`src/rtl/alu_share_arb.sv`:
```
// alu_share_arb: lets two requesters share one external combinational ALU.
// A three-state FSM (IDLE -> EXEC -> RESP) keeps at most one operation in
// flight. The winning request is latched on acceptance, replayed onto the
// ALU for exactly one cycle, and the ALU result is captured and held until
// the owning requester takes it.
//
// Build option:
//   ALU_SHARE_ARB_RR_EN  - when defined, simultaneous requests are resolved
//                          round-robin with a 1-bit pointer. When undefined,
//                          requester 0 always wins a tie and no pointer
//                          register is built.

module alu_share_arb (
    input  logic        clk,
    input  logic        rst,

    // Requester 0
    input  logic        req_valid_0,
    output logic        req_ready_0,
    input  logic [1:0]  req_alu_op_0,
    input  logic [5:0]  req_funct_0,
    input  logic [31:0] req_a_0,
    input  logic [31:0] req_b_0,
    output logic        resp_valid_0,
    input  logic        resp_ready_0,

    // Requester 1
    input  logic        req_valid_1,
    output logic        req_ready_1,
    input  logic [1:0]  req_alu_op_1,
    input  logic [5:0]  req_funct_1,
    input  logic [31:0] req_a_1,
    input  logic [31:0] req_b_1,
    output logic        resp_valid_1,
    input  logic        resp_ready_1,

    // Shared response
    output logic [31:0] resp_data,
    output logic        resp_zero,

    // Shared ALU
    output logic [1:0]  alu_op,
    output logic [5:0]  funct,
    output logic [31:0] alu_a,
    output logic [31:0] alu_b,
    input  logic [31:0] alu_result,
    input  logic        alu_zero
);

    // ------------------------------------------------------------------
    // State encoding
    // ------------------------------------------------------------------
    localparam logic [1:0] IDLE = 2'd0;
    localparam logic [1:0] EXEC = 2'd1;
    localparam logic [1:0] RESP = 2'd2;

    logic [1:0]  state;
    logic [1:0]  state_next;

    // Captured operation; owner_q is 0 for requester 0, 1 for requester 1
    logic [1:0]  op_q;
    logic [5:0]  funct_q;
    logic [31:0] a_q;
    logic [31:0] b_q;
    logic        owner_q;

    // Arbitration and handshake terms
    logic        grant_0;
    logic        grant_1;
    logic        in_idle;
    logic        accept;
    logic        accept_id;
    logic        owner_ready;

    // Fields of the request being accepted this cycle
    logic [1:0]  sel_op;
    logic [5:0]  sel_funct;
    logic [31:0] sel_a;
    logic [31:0] sel_b;

`ifdef ALU_SHARE_ARB_RR_EN
    // Pointer value names the requester that wins the next tie
    logic        rr_ptr;

    // Round-robin tie break: a lone requester always wins, a tie goes to rr_ptr
    always_comb begin
        grant_0 = 1'b0;
        grant_1 = 1'b0;
        if (req_valid_0 && req_valid_1) begin
            grant_0 = ~rr_ptr;
            grant_1 = rr_ptr;
        end else begin
            grant_0 = req_valid_0;
            grant_1 = req_valid_1;
        end
    end

    // Point at the requester that was not just granted, on every acceptance
    always_ff @(posedge clk) begin
        if (rst) begin
            rr_ptr <= 1'b0;
        end else if (accept) begin
            rr_ptr <= ~accept_id;
        end
    end
`else
    // Fixed priority: requester 0 wins every tie
    always_comb begin
        grant_0 = req_valid_0;
        grant_1 = req_valid_1 & ~req_valid_0;
    end
`endif

    // Ready is offered only in IDLE and never while reset is asserted
    always_comb begin
        in_idle     = (state == IDLE) && !rst;
        req_ready_0 = in_idle && grant_0;
        req_ready_1 = in_idle && grant_1;
        accept      = req_ready_0 || req_ready_1;
        accept_id   = req_ready_1;
    end

    // Steer the accepted requester's fields toward the capture registers
    always_comb begin
        if (accept_id) begin
            sel_op    = req_alu_op_1;
            sel_funct = req_funct_1;
            sel_a     = req_a_1;
            sel_b     = req_b_1;
        end else begin
            sel_op    = req_alu_op_0;
            sel_funct = req_funct_0;
            sel_a     = req_a_0;
            sel_b     = req_b_0;
        end
    end

    // Only the owner's resp_ready can retire the response
    always_comb begin
        owner_ready = owner_q ? resp_ready_1 : resp_ready_0;
    end

    // Next-state logic; RESP always returns through IDLE so no new request
    // can be accepted in the handshake cycle
    always_comb begin
        state_next = state;
        case (state)
            IDLE: begin
                if (accept) begin
                    state_next = EXEC;
                end
            end
            EXEC: begin
                state_next = RESP;
            end
            RESP: begin
                if (owner_ready) begin
                    state_next = IDLE;
                end
            end
            default: begin
                state_next = IDLE;
            end
        endcase
    end

    // State register; reset abandons any operation in flight
    always_ff @(posedge clk) begin
        if (rst) begin
            state <= IDLE;
        end else begin
            state <= state_next;
        end
    end

    // Latch the accepted operation so later requester activity cannot disturb it
    always_ff @(posedge clk) begin
        if (rst) begin
            op_q    <= 2'd0;
            funct_q <= 6'd0;
            a_q     <= 32'd0;
            b_q     <= 32'd0;
            owner_q <= 1'b0;
        end else if (accept) begin
            op_q    <= sel_op;
            funct_q <= sel_funct;
            a_q     <= sel_a;
            b_q     <= sel_b;
            owner_q <= accept_id;
        end
    end

    // Capture the ALU outputs at the end of the EXEC cycle and hold them
    always_ff @(posedge clk) begin
        if (rst) begin
            resp_data <= 32'd0;
            resp_zero <= 1'b0;
        end else if (state == EXEC) begin
            resp_data <= alu_result;
            resp_zero <= alu_zero;
        end
    end

    // Drive the shared ALU only during EXEC so it sees zeros otherwise
    always_comb begin
        if (state == EXEC) begin
            alu_op = op_q;
            funct  = funct_q;
            alu_a  = a_q;
            alu_b  = b_q;
        end else begin
            alu_op = 2'd0;
            funct  = 6'd0;
            alu_a  = 32'd0;
            alu_b  = 32'd0;
        end
    end

    // Response valid goes only to the owner, and is masked while in reset
    always_comb begin
        resp_valid_0 = !rst && (state == RESP) && !owner_q;
        resp_valid_1 = !rst && (state == RESP) &&  owner_q;
    end

endmodule

```
`config.mk`:
```
export PLATFORM = asap7
export DESIGN_NAME = alu_share_arb
export DESIGN_NICKNAME = d
export VERILOG_FILES = /design/src/rtl/alu_share_arb.sv
export SDC_FILE = /design/constraint.sdc
export NUM_CORES = 1
export LEC_CHECK = 0
export ABC_CLOCK_PERIOD_IN_PS = 445
export BUFFER_PORTS_ARGS = -buffer_cell BUFx2_ASAP7_75t_R
export CORE_AREA = 1 1 13.8 14
export CORNER = TC
export DETAILED_ROUTE_END_ITERATION = 16
export DIE_AREA = 0 0 14.8 15
export GPL_TIMING_DRIVEN = 0
export PLACE_DENSITY = 0.88
export SYNTH_ARGS = -nofsm -noshare
export SYNTH_HDL_FRONTEND = slang
export SYNTH_SLANG_ARGS = --single-unit
```
`constraint.sdc`:
```
# times in ps, capacitances in fF
create_clock -name clk -period 445 [get_ports clk]
set_input_delay 22.25 -clock clk [delete_from_list [all_inputs] [get_ports clk]]
set_output_delay 22.25 -clock clk [all_outputs]
set_load 1 [all_outputs]
```
==> results of run 1 <==
==> critical path, delay by kind of cell (launching register included) <==
kind	cells	cell delay [ps]
buffers and inverters	4	158
DFF	1	76
and+or+nand+nor	2	64
==> sequential cells by signal, summed over array words and instances, names as in the netlist <==
name / count
b_q: 32
funct_q: 6
state: 2
op_q: 2
owner_q: 1
a_q: 32
resp_data: 32
resp_zero: 1
==> metrics by stage <==
step | instance area, sq um | hold slack [ps] | util [%] | total power (W) | cells
after CTS | 122 | -2.24 | 75.4 | 0.000760 | 1263
final | 122 | 6.03 | 75.5 | 0.000768 | 1265
after global routing | 122 | 1.86 | 75.5 | 0.000787 | 1265
after global placement | 104 | 43.7 | 64.6 | 0.000567 | 1036
after detailed placement | 104 | 44.9 | 64.6 | 0.000570 | 1036
after floorplan | 80.5 | 17.0 | - | 0.000506 | 651
==> cells by family after synthesis <==
family                 synth area share, %
AND/OR/NAND/NOR                       24.8
AO/OA/AOI/OAI                         27.0
buffers and inverters                 9.09
flip-flops                            39.1
==> worst paths after layout <==
path / endpoint / slack, ps / cells past startpoint
min: state[1] / 6 / 5
min reg2reg: owner_q / 84 / 2
max: alu_a[13] / 53 / 6
max reg2reg: a_q[6] / 145 / 9
==> area by class of cell <==
type / count / area share (%)
clock inverters: 7 / 1.01
repair buffers: 504 / 30.1
plain buffers: 61 / 4.45
inverters: 42 / 1.54
clock buffers: 9 / 0.752
multi-input cells: 440 / 34.1
well taps: 94 / 2.24
flip-flops and latches: 108 / 25.8
==> power by group through the flow <==
stage / Sequential, W / Clock, W / Combinational [W]
global placement: 0.000358 / 0 / 0.000209
detailed placement: 0.000359 / 0 / 0.000211
floorplan: 0.000357 / 0 / 0.000149
CTS: 0.000346 / 0.000163 / 0.000251
global route: 0.000348 / 0.000172 / 0.000267
finish: 0.000347 / 0.000165 / 0.000256
==> layer usage <==
layer / part of all wire (%) / GRT usage [%] / up-vias
M4: 17 / 7.76 / 171
M2: 30 / 27.8 / 4065
M6: 0 / 0 / 0
M7: 0 / 0 / -
M5: 6.8 / 6.21 / 0
M3: 46 / 28.2 / 756
M1: - / - / 3209
==> placed cells by master, fill, tap and decap left out, types with 2 or more instances in the layout <==
cell type  count
AND2x2        73
AO21x1       107
BUFx12f        2
BUFx2        549
BUFx3          7
BUFx4          9
BUFx6f         7
DFFHQNx1     108
INVx1         41
INVx5          3
NAND2x1       73
NOR2x1        74
OA211x2      105
OR3x1          3
==> metrics.csv, run 1 <==
stage,metric,value,unit
synth,post-synth top area share,39.1,%
sta,Final Critical Period,392,ps
layout,share of layout cells above drive strength 1,65.0,%
synth,"Seq/Total Area, Yosys",39.1,%
synth,post-synth top area cell,DFFHQNx1,
route,M4 routed WL,446,um
sta,worst-margin pin slew,67.2,ps
route,Final ANT Viol Nets,0,
sta,"Slew Viols, Final",0,
global_route,vias in the first global route,8147,
power_and_ir_drop,sw frac,31.5,%
synth,cell with the most instances after synthesis,DFFHQNx1,
setup_path,Critical Path Source Type,flip-flop,
die,io pins,292,
setup_path,"Data arrival, critical path",370,ps
setup_path,WP data required,423,ps
clock_network,clock buffer count from CTS,9,
global_route,GR Util All Layers,14.3,%
route,Vias,8201,
synth,yosys warns,1,
clock_network,TritonCTS clock tree,done,
layout,storage element area,31.5,sq um
synth,share of flip-flops with an asynchronous set or reset,0,%
setup_path,Worst Setup SP,state[0],
die,Die X,14.8,um
clock_network,CTS H-tree lvls,3,
sta,setup TNS,0,ps
die,full die area,222,sq um
route,wl on M2,792,um
clock_network,cts repair resizes,0,
power_and_ir_drop,VDD IR max,2.26,mV
setup_path,critical-path cell list,INVx1 -> NAND2x1 -> BUFx2 -> BUFx2 -> NOR2x1 -> BUFx2,
power_and_ir_drop,Comb pwr share,33.4,%
sta,RSZ-0062 raised after global routing,false,
sta,Worst Skew,3.69,ps
die,Initial Util,49.8,%
layout,nets,1349,
sta,Final Worst Setup Slack,53.0,ps
setup_path,CP Max Fanout,10,
clock_network,Hold Buf Count CTS,211,
clock_network,clock tree root driver cell,BUFx4,
clock_network,clk slew on worst S/H paths,33,ps
run_status,status,"complete, no violations",
power_and_ir_drop,P_sw,0.000242,W
run,MaxCap Viol Count,0,
die,Die Span Y,15,um
layout,area grow syn2layout,51.7,%
clock_network,Post-CTS Setup Bufs,0,
hold_path,Min-Delay Path Class,in2reg,
layout,fill cell count,708,
global_route,largest net degree at the start of global routing,21,
clock_network,Max Root-Sink Buffers,2,
synth,predominant post-synthesis flop cell,DFFHQNx1,
route,DR vias/cell,6.48,
route,DRC violations left,0,
setup_path,crit end category,primary output,
placed_design,gpl congestion,0.598,
route,Avg WL per Cell,2.08,um
sta,Max Freq,2550,MHz
placed_design,port bufs,291,
power_and_ir_drop,pwr dens,6290,mW/mm^2
sta,final setup fails,0,
clock_network,clock sinks,108,
global_route,first-pass GRT wire length,4000,um
synth,Mapped Cells,651,
setup_path,Setup Crit Path Kind,reg2out,
synth,post-synth cell types,18,
clock_network,worst skew pair latency,68,ps
setup_path,Reg-to-Reg Start,state[1],
sta,final hold viol count,0,
power_and_ir_drop,Clk pwr share,21.4,%
synth,Synth top cells by count,"108 x DFFHQNx1, 107 x AO21x1, 105 x OA211x2, 74 x NOR2x1",
sta,Final Cycle Share,88.1,%
synth,Post-Syn Area,80.5,sq um
layout,antenna fix cells,0,
hold_path,worst hold path startpoint,resp_ready_1,
synth,syn_nets,834,
sta,Max-Slew Margin vs Limit,79.0,%
route,drt total wl,2630,um
route,detailed-router iteration count before antenna repair,4,
global_route,Overflow after GRT,0,
layout,area occupied by multi-input gates,41.7,sq um
power_and_ir_drop,Lkg Pwr,112,nW
setup_path,slowest CP cell,DFFHQNx1,
synth,Synth Area per Inst,0.124,sq um
placed_design,Place WS,132,ps
setup_path,max incr delay on CP,76,ps
route,drt initial violations,147,
die,core area,162,sq um
synth,Yosys reg bits,108,
power_and_ir_drop,sequential share of power,45.2,%
power_and_ir_drop,Internal Power,0.000526,W
route,wire length on M3,1210,um
synth,synth top area cells,"DFFHQNx1 39%, OA211x2 15%, AO21x1 12%",
setup_path,Crit path top cell by count,BUFx2,
die,Site Rows,47,
placed_design,hpwl dp,1730,um
(Power assumes the default switching activity.)
==> run 2, diff against run 1 <==
- ABC_AREA: unset -> 1
- CORE_AREA: 1 1 13.8 14 -> 1 1 14.5 14.7
- CTS_CLUSTER_SIZE: unset -> 12
- DIE_AREA: 0 0 14.8 15 -> 0 0 15.5 15.7
- PLACE_DENSITY: 0.88 -> 0.86
==> run 2 against run 1 <==
Compared with the run above: clock power grew 6%; synthesized cell count grew 11%; final cell count grew 17%; non-clock buffer count grew 141; flip-flop and latch count is the same; sequential power is essentially flat; design area grew 15%; hold slack gained 0.50 ps; count of clock-buffer cells in the layout grew 4; sequential share of layout area shrank 3.4 points; setup slack gained 27 ps; critical endpoint is now alu_a[19]; largest power group unchanged.
==> metrics.csv, run 2 <==
stage,metric,value,unit
route,Vias,9332,
layout,"commonest non-fill, non-tap cell in the layout",BUFx2,
placed_design,DP Area,113,sq um
sta,Max-Slew Margin vs Limit,76.0,%
setup_path,WP data required,423,ps
die,Die Span Y,15.7,um
route,drt initial violations,87,
sta,Final Critical Period,365,ps
die,Initial Util,48.7,%
synth,Yosys reg bits,108,
route,DR vias/cell,6.29,
synth,post-synth cell types,20,
synth,syn_nets,905,
clock_network,Post-CTS Setup Bufs,0,
layout,share of layout cells above drive strength 1,54.8,%
power_and_ir_drop,Clk pwr share,22.0,%
layout,"non-filler cells, final",1484,
synth,synth top area cells,"DFFHQNx1 36%, OAI21x1 19%, NAND2x1 11%",
synth,Post-Syn Area,88.5,sq um
die,Site Rows,50,
power_and_ir_drop,P_sw,0.000255,W
clock_network,clock tree root driver cell,BUFx4,
sta,worst-margin pin slew,76.8,ps
placed_design,gpl congestion,0.558,
synth,Synth top cells by count,"144 x OAI21x1, 112 x INVx1, 108 x DFFHQNx1, 108 x NAND2x1, 76 x NOR2x1",
global_route,vias in the first global route,8278,
sta,RSZ-0062 raised after global routing,false,
sta,final setup fails,0,
power_and_ir_drop,Lkg Pwr,129,nW
synth,"Seq/Total Area, Yosys",35.6,%
placed_design,Placed Instances,1112,
placed_design,hpwl dp,1750,um
setup_path,crit end category,primary output,
clock_network,Max Root-Sink Buffers,2,
layout,"commonest non-fill, non-tap cells in the layout","686 x BUFx2, 144 x OAI21x1, 112 x INVx1",
power_and_ir_drop,sequential share of power,43.8,%
synth,share of flip-flops with an asynchronous set or reset,0,%
sta,Max Freq,2740,MHz
global_route,first-pass GRT wire length,4010,um
global_route,GR Util All Layers,12.8,%
die,full die area,243,sq um
run,MaxCap Viol Count,0,
sta,"Slew Viols, Final",0,
run_status,status,"complete, no violations",
clock_network,TritonCTS clock tree,done,
setup_path,Setup Crit Path Kind,reg2out,
route,DRC violations left,0,
synth,yosys warns,1,
global_route,largest net degree at the start of global routing,17,
route,detailed-router iteration count before antenna repair,4,
die,Die X,15.5,um
clock_network,worst skew pair latency,66,ps
power_and_ir_drop,Comb pwr share,34.2,%
clock_network,CTS H-tree lvls,3,
power_and_ir_drop,Internal Power,0.000542,W
setup_path,Critical Path Source Type,flip-flop,
die,core area,182,sq um
synth,post-synth top area share,35.6,%
synth,Mapped Cells,722,
setup_path,"Data arrival, critical path",343,ps
die,io pins,292,
synth,Synth Area per Inst,0.123,sq um
layout,nets,1563,
route,drt total wl,2960,um
sta,final hold viol count,0,
layout,fin area,141,sq um
clock_network,cts repair resizes,0,
global_route,Overflow after GRT,0,
layout,antenna fix cells,0,
layout,Largest regs,"a_q x32, b_q x32, resp_data x32",
clock_network,clock sinks,108,
synth,cell with the most instances after synthesis,OAI21x1,
power_and_ir_drop,pwr dens,5680,mW/mm^2
route,Avg WL per Cell,2.00,um
route,Final ANT Viol Nets,0,
layout,area grow syn2layout,58.8,%
synth,predominant post-synthesis flop cell,DFFHQNx1,
sta,Final Cycle Share,82.1,%
power_and_ir_drop,VDD IR max,2.34,mV
sta,setup TNS,0,ps
sta,Worst Skew,3.71,ps
setup_path,CP Max Fanout,10,
placed_design,port bufs,290,
power_and_ir_drop,sw frac,32.0,%
clock_network,clk slew on worst S/H paths,34,ps
hold_path,Min-Delay Path Class,in2reg,
synth,post-synth top area cell,DFFHQNx1,
layout,fill cell count,725,
clock_network,clock buffer count from CTS,9,
run 2: stage by stage:
stage	hold WS (ps)	total power [W]	worst slack, ps	util [%]
5_1_grt	3.75	0.000818	66.0	77.4
4_1_cts	-18.7	0.000769	78.9	72.2
2_1_floorplan	30.2	0.000498	206	-
3_5_place_dp	38.0	0.000564	157	62.0
6_report	6.53	0.000798	79.7	77.4
3_3_place_gp	37.8	0.000562	157	62.0
run 2: final cells by class:
cell class | instances | area, sq um | area share, %
inverters | 114 | 5.03 | 3.58
multi-input cells | 441 | 46.1 | 32.8
plain buffers | 59 | 5.90 | 4.20
well taps | 100 | 2.92 | 2.08
flip-flops and latches | 108 | 31.5 | 22.4
clock inverters | 2 | 0.146 | 0.104
clock buffers | 13 | 1.79 | 1.28
repair buffers | 647 | 47.2 | 33.6
run 2: repair_timing:
| item | in CTS | in global routing |
|---|---|---|
| hold buffers | 227 | 130 |
| endpoints found under the setup margin | 0 | 0 |
| hold endpoints to repair | 107 | 101 |
run 2: worst max-delay path: stages, from the launching register on:
cell      delay [ps]
DFFHQNx1          73
INVx1             20
NAND2x1           26
BUFx3             38
BUFx3             34
BUFx3             38
NOR2x1            20
BUFx2             24
run 2: cell families after synthesis:
logic type,Yosys count,synth area share (%)
and+or+nand+nor,189,18.8
AOI/OAI and AO/OA,252,33.3
DFF,108,35.6
buffers and inverters,173,12.4
run 2: power groups by stage:
stage	combinational (W)	clock (W)	sequential (W)
floorplan	0.000139	0	0.000358
global placement	0.000202	0	0.000360
detailed placement	0.000204	0	0.000360
CTS	0.000246	0.000175	0.000348
global route	0.000285	0.000182	0.000351
finish	0.000273	0.000175	0.000349
run 2: path summary, 6_finish.rpt:
path / from / endpoint / slack (ps) / depth (start not counted)
setup reg to reg: state[1] / a_q[22] / 161 / 8
setup / recovery: state[0] / alu_a[19] / 80 / 7
hold / removal: req_b_0[0] / b_q[0] / 7 / 5
hold reg to reg: resp_data[25] / resp_data[25] / 82 / 2
run 2: metal layers:
layer	GRT usage (%)	vias up	wire (um)	share of wire [%]
M1	-	3603	-	-
M2	25.2	4757	907	31
M3	26.1	794	1500	51
M4	6.06	178	393	13
M5	5.27	0	160	5.4
M6	0	0	0	0
M7	0	-	0	0
==> run 3, diff against run 2 <==
- ABC_CLOCK_PERIOD_IN_PS: 445 -> 370
- clock period: 445 -> 370 ps (I/O delays scaled with it)
==> run 3 against run 2 <==
Compared with the run above: global-route usage unchanged; total power increased by 20%; via count is 0.24% lower; hold slack worse by 3.4 ps; setup slack got worse by 63 ps; routed wire length shrank 0.10%; combinational power grew 21%; count of clock-buffer cells in the layout is the same; largest cell class unchanged; highest routed layer unchanged.
==> metrics.csv, run 3 (same netlist as run 2, synthesis figures left out) <==
stage,metric,value,unit
global_route,M2 usage,25.2,%
run,MaxCap Viol Count,0,
setup_path,crit end category,primary output,
setup_path,Setup Crit Path Kind,reg2out,
layout,Largest regs,"a_q x32, b_q x32, resp_data x32",
setup_path,WP data required,352,ps
route,detailed-router iteration count before antenna repair,4,
layout,antenna fix cells,0,
sta,worst-margin pin slew,78.1,ps
global_route,GR Util M3,26.1,%
sta,Max-Slew Margin vs Limit,75.6,%
setup_path,Critical Path Source Type,flip-flop,
layout,share of layout cells above drive strength 1,54.8,%
sta,final setup fails,0,
sta,final hold viol count,0,
power_and_ir_drop,Lkg Pwr,130,nW
setup_path,RR Endpoint,b_q[9],
layout,fin area,141,sq um
global_route,Overflow after GRT,0,
power_and_ir_drop,total power,0.000959,W
global_route,vias in the first global route,8278,
layout,area occupied by multi-input gates,46.1,sq um
sta,"Slew Viols, Final",0,
die,core area,182,sq um
placed_design,hpwl dp,1750,um
layout,fill cell count,726,
sta,Final Critical Period,354,ps
route,drt total wl,2960,um
clock_network,CTS H-tree lvls,3,
clock_network,TritonCTS clock tree,done,
global_route,layer with the highest usage,M3,
setup_path,R2R setup slack,86,ps
route,drt initial violations,78,
setup_path,"Data arrival, critical path",335,ps
clock_network,clock tree root driver cell,BUFx4,
sta,setup TNS,0,ps
layout,storage element area,31.5,sq um
sta,RSZ-0062 raised after global routing,false,
placed_design,DP Area,113,sq um
setup_path,reg2reg path depth,8,
die,Site Rows,50,
clock_network,Max Root-Sink Buffers,2,
route,Vias,9310,
placed_design,gpl congestion,0.558,
die,Initial Util,48.7,%
setup_path,CP Max Fanout,10,
sta,Worst Skew,4.04,ps
route,Final ANT Viol Nets,0,
route,Avg WL per Cell,1.99,um
clock_network,clk slew on worst S/H paths,31,ps
die,Die X,15.5,um
route,DR vias/cell,6.27,
clock_network,clock buffer count from CTS,9,
power_and_ir_drop,VDD IR max,2.81,mV
global_route,M4 Track Usage GR,6.06,%
setup_path,Reg-to-Reg Start,state[1],
global_route,largest net degree at the start of global routing,17,
die,io pins,292,
layout,area grow syn2layout,58.9,%
global_route,first-pass GRT wire length,4010,um
die,Die Span Y,15.7,um
layout,"commonest non-fill, non-tap cell in the layout",BUFx2,
sta,Max Freq,2830,MHz
hold_path,Min-Delay Path Class,in2reg,
layout,nets,1564,
die,full die area,243,sq um
global_route,GR Util All Layers,12.8,%
setup_path,Worst Setup SP,state[0],
clock_network,worst skew pair latency,66,ps
power_and_ir_drop,pwr dens,6820,mW/mm^2
sta,Final Cycle Share,95.6,%
route,DRC violations left,0,
setup_path,Setup crit end,alu_a[19],
layout,"commonest non-fill, non-tap cells in the layout","686 x BUFx2, 144 x OAI21x1, 112 x INVx1",
run_status,status,"complete, no violations",
clock_network,clock sinks,108,
placed_design,port bufs,290,
==> run 3: cell types whose count changed in the layout (fill, tap and decap cells not counted), sizes merged <==
cell / change
BUF: +1
==> run 3: worst min path at each step <==
stage	startpoint	end	slack, ps	cells past startpoint
finish	resp_ready_1	state[1]	3	6
global route	req_b_0[5]	b_q[5]	-0.002	5
CTS	alu_result[29]	resp_data[29]	-22	2
detailed placement	rst	state[1]	34	2
global placement	rst	state[1]	34	2
floorplan	req_a_0[11]	a_q[11]	26	2
==> run 3: cell type report <==
type | instances | share of cell area (%)
Timing Repair Buffer | 648 | 33.6
Multi-Input combinational cell | 441 | 32.8
Sequential cell | 108 | 22.4
Buffer | 59 | 4.22
Inverter | 114 | 3.58
Tap cell | 100 | 2.07
Clock buffer | 13 | 1.28
Clock inverter | 2 | 0.104
==> run 3: what timing repair did <==
action / in CTS / in global routing
setup buffers: 0 / 1
hold buffers: 227 / 130
gates resized for setup: 0 / 1
hold endpoints to repair: 107 / 101
endpoints found under the setup margin: 0 / 38
==> run 3: critical path: stages, from the launching register on <==
cell	delay (ps)
DFFHQNx1	70
INVx1	19
NAND2x1	27
BUFx4f	35
BUFx3	32
BUFx3	38
NOR2x1	20
BUFx2	24
==> run 3: through the flow <==
stage | setup slack [ps] | std cells | hold slack [ps] | util [%]
finish | 16.3 | 1485 | 3.13 | 77.5
floorplan | 131 | 722 | 26.4 | -
detailed placement | 85.6 | 1112 | 34.3 | 62.0
global placement | 85.8 | 1112 | 34.1 | 62.0
global route | 3.06 | 1485 | -0.00223 | 77.5
CTS | 7.61 | 1354 | -22.4 | 72.2
==> run 3: power by group <==
group          total (W)  switching, W  leakage (nW)  internal [W]
Sequential      0.000420     0.0000262          24.3      0.000394
Combinational   0.000329      0.000164           103      0.000165
Clock           0.000210      0.000116          2.52     0.0000944
==> run 3: metal layers <==
| metal | up-vias | part of all wire (%) | wire (um) |
|---|---|---|---|
| M7 | - | 0 | 0 |
| M4 | 170 | 13 | 379 |
| M6 | 0 | 0 | 0 |
| M5 | 0 | 5.4 | 160 |
| M1 | 3605 | - | - |
| M2 | 4778 | 31 | 916 |
| M3 | 757 | 51 | 1510 |
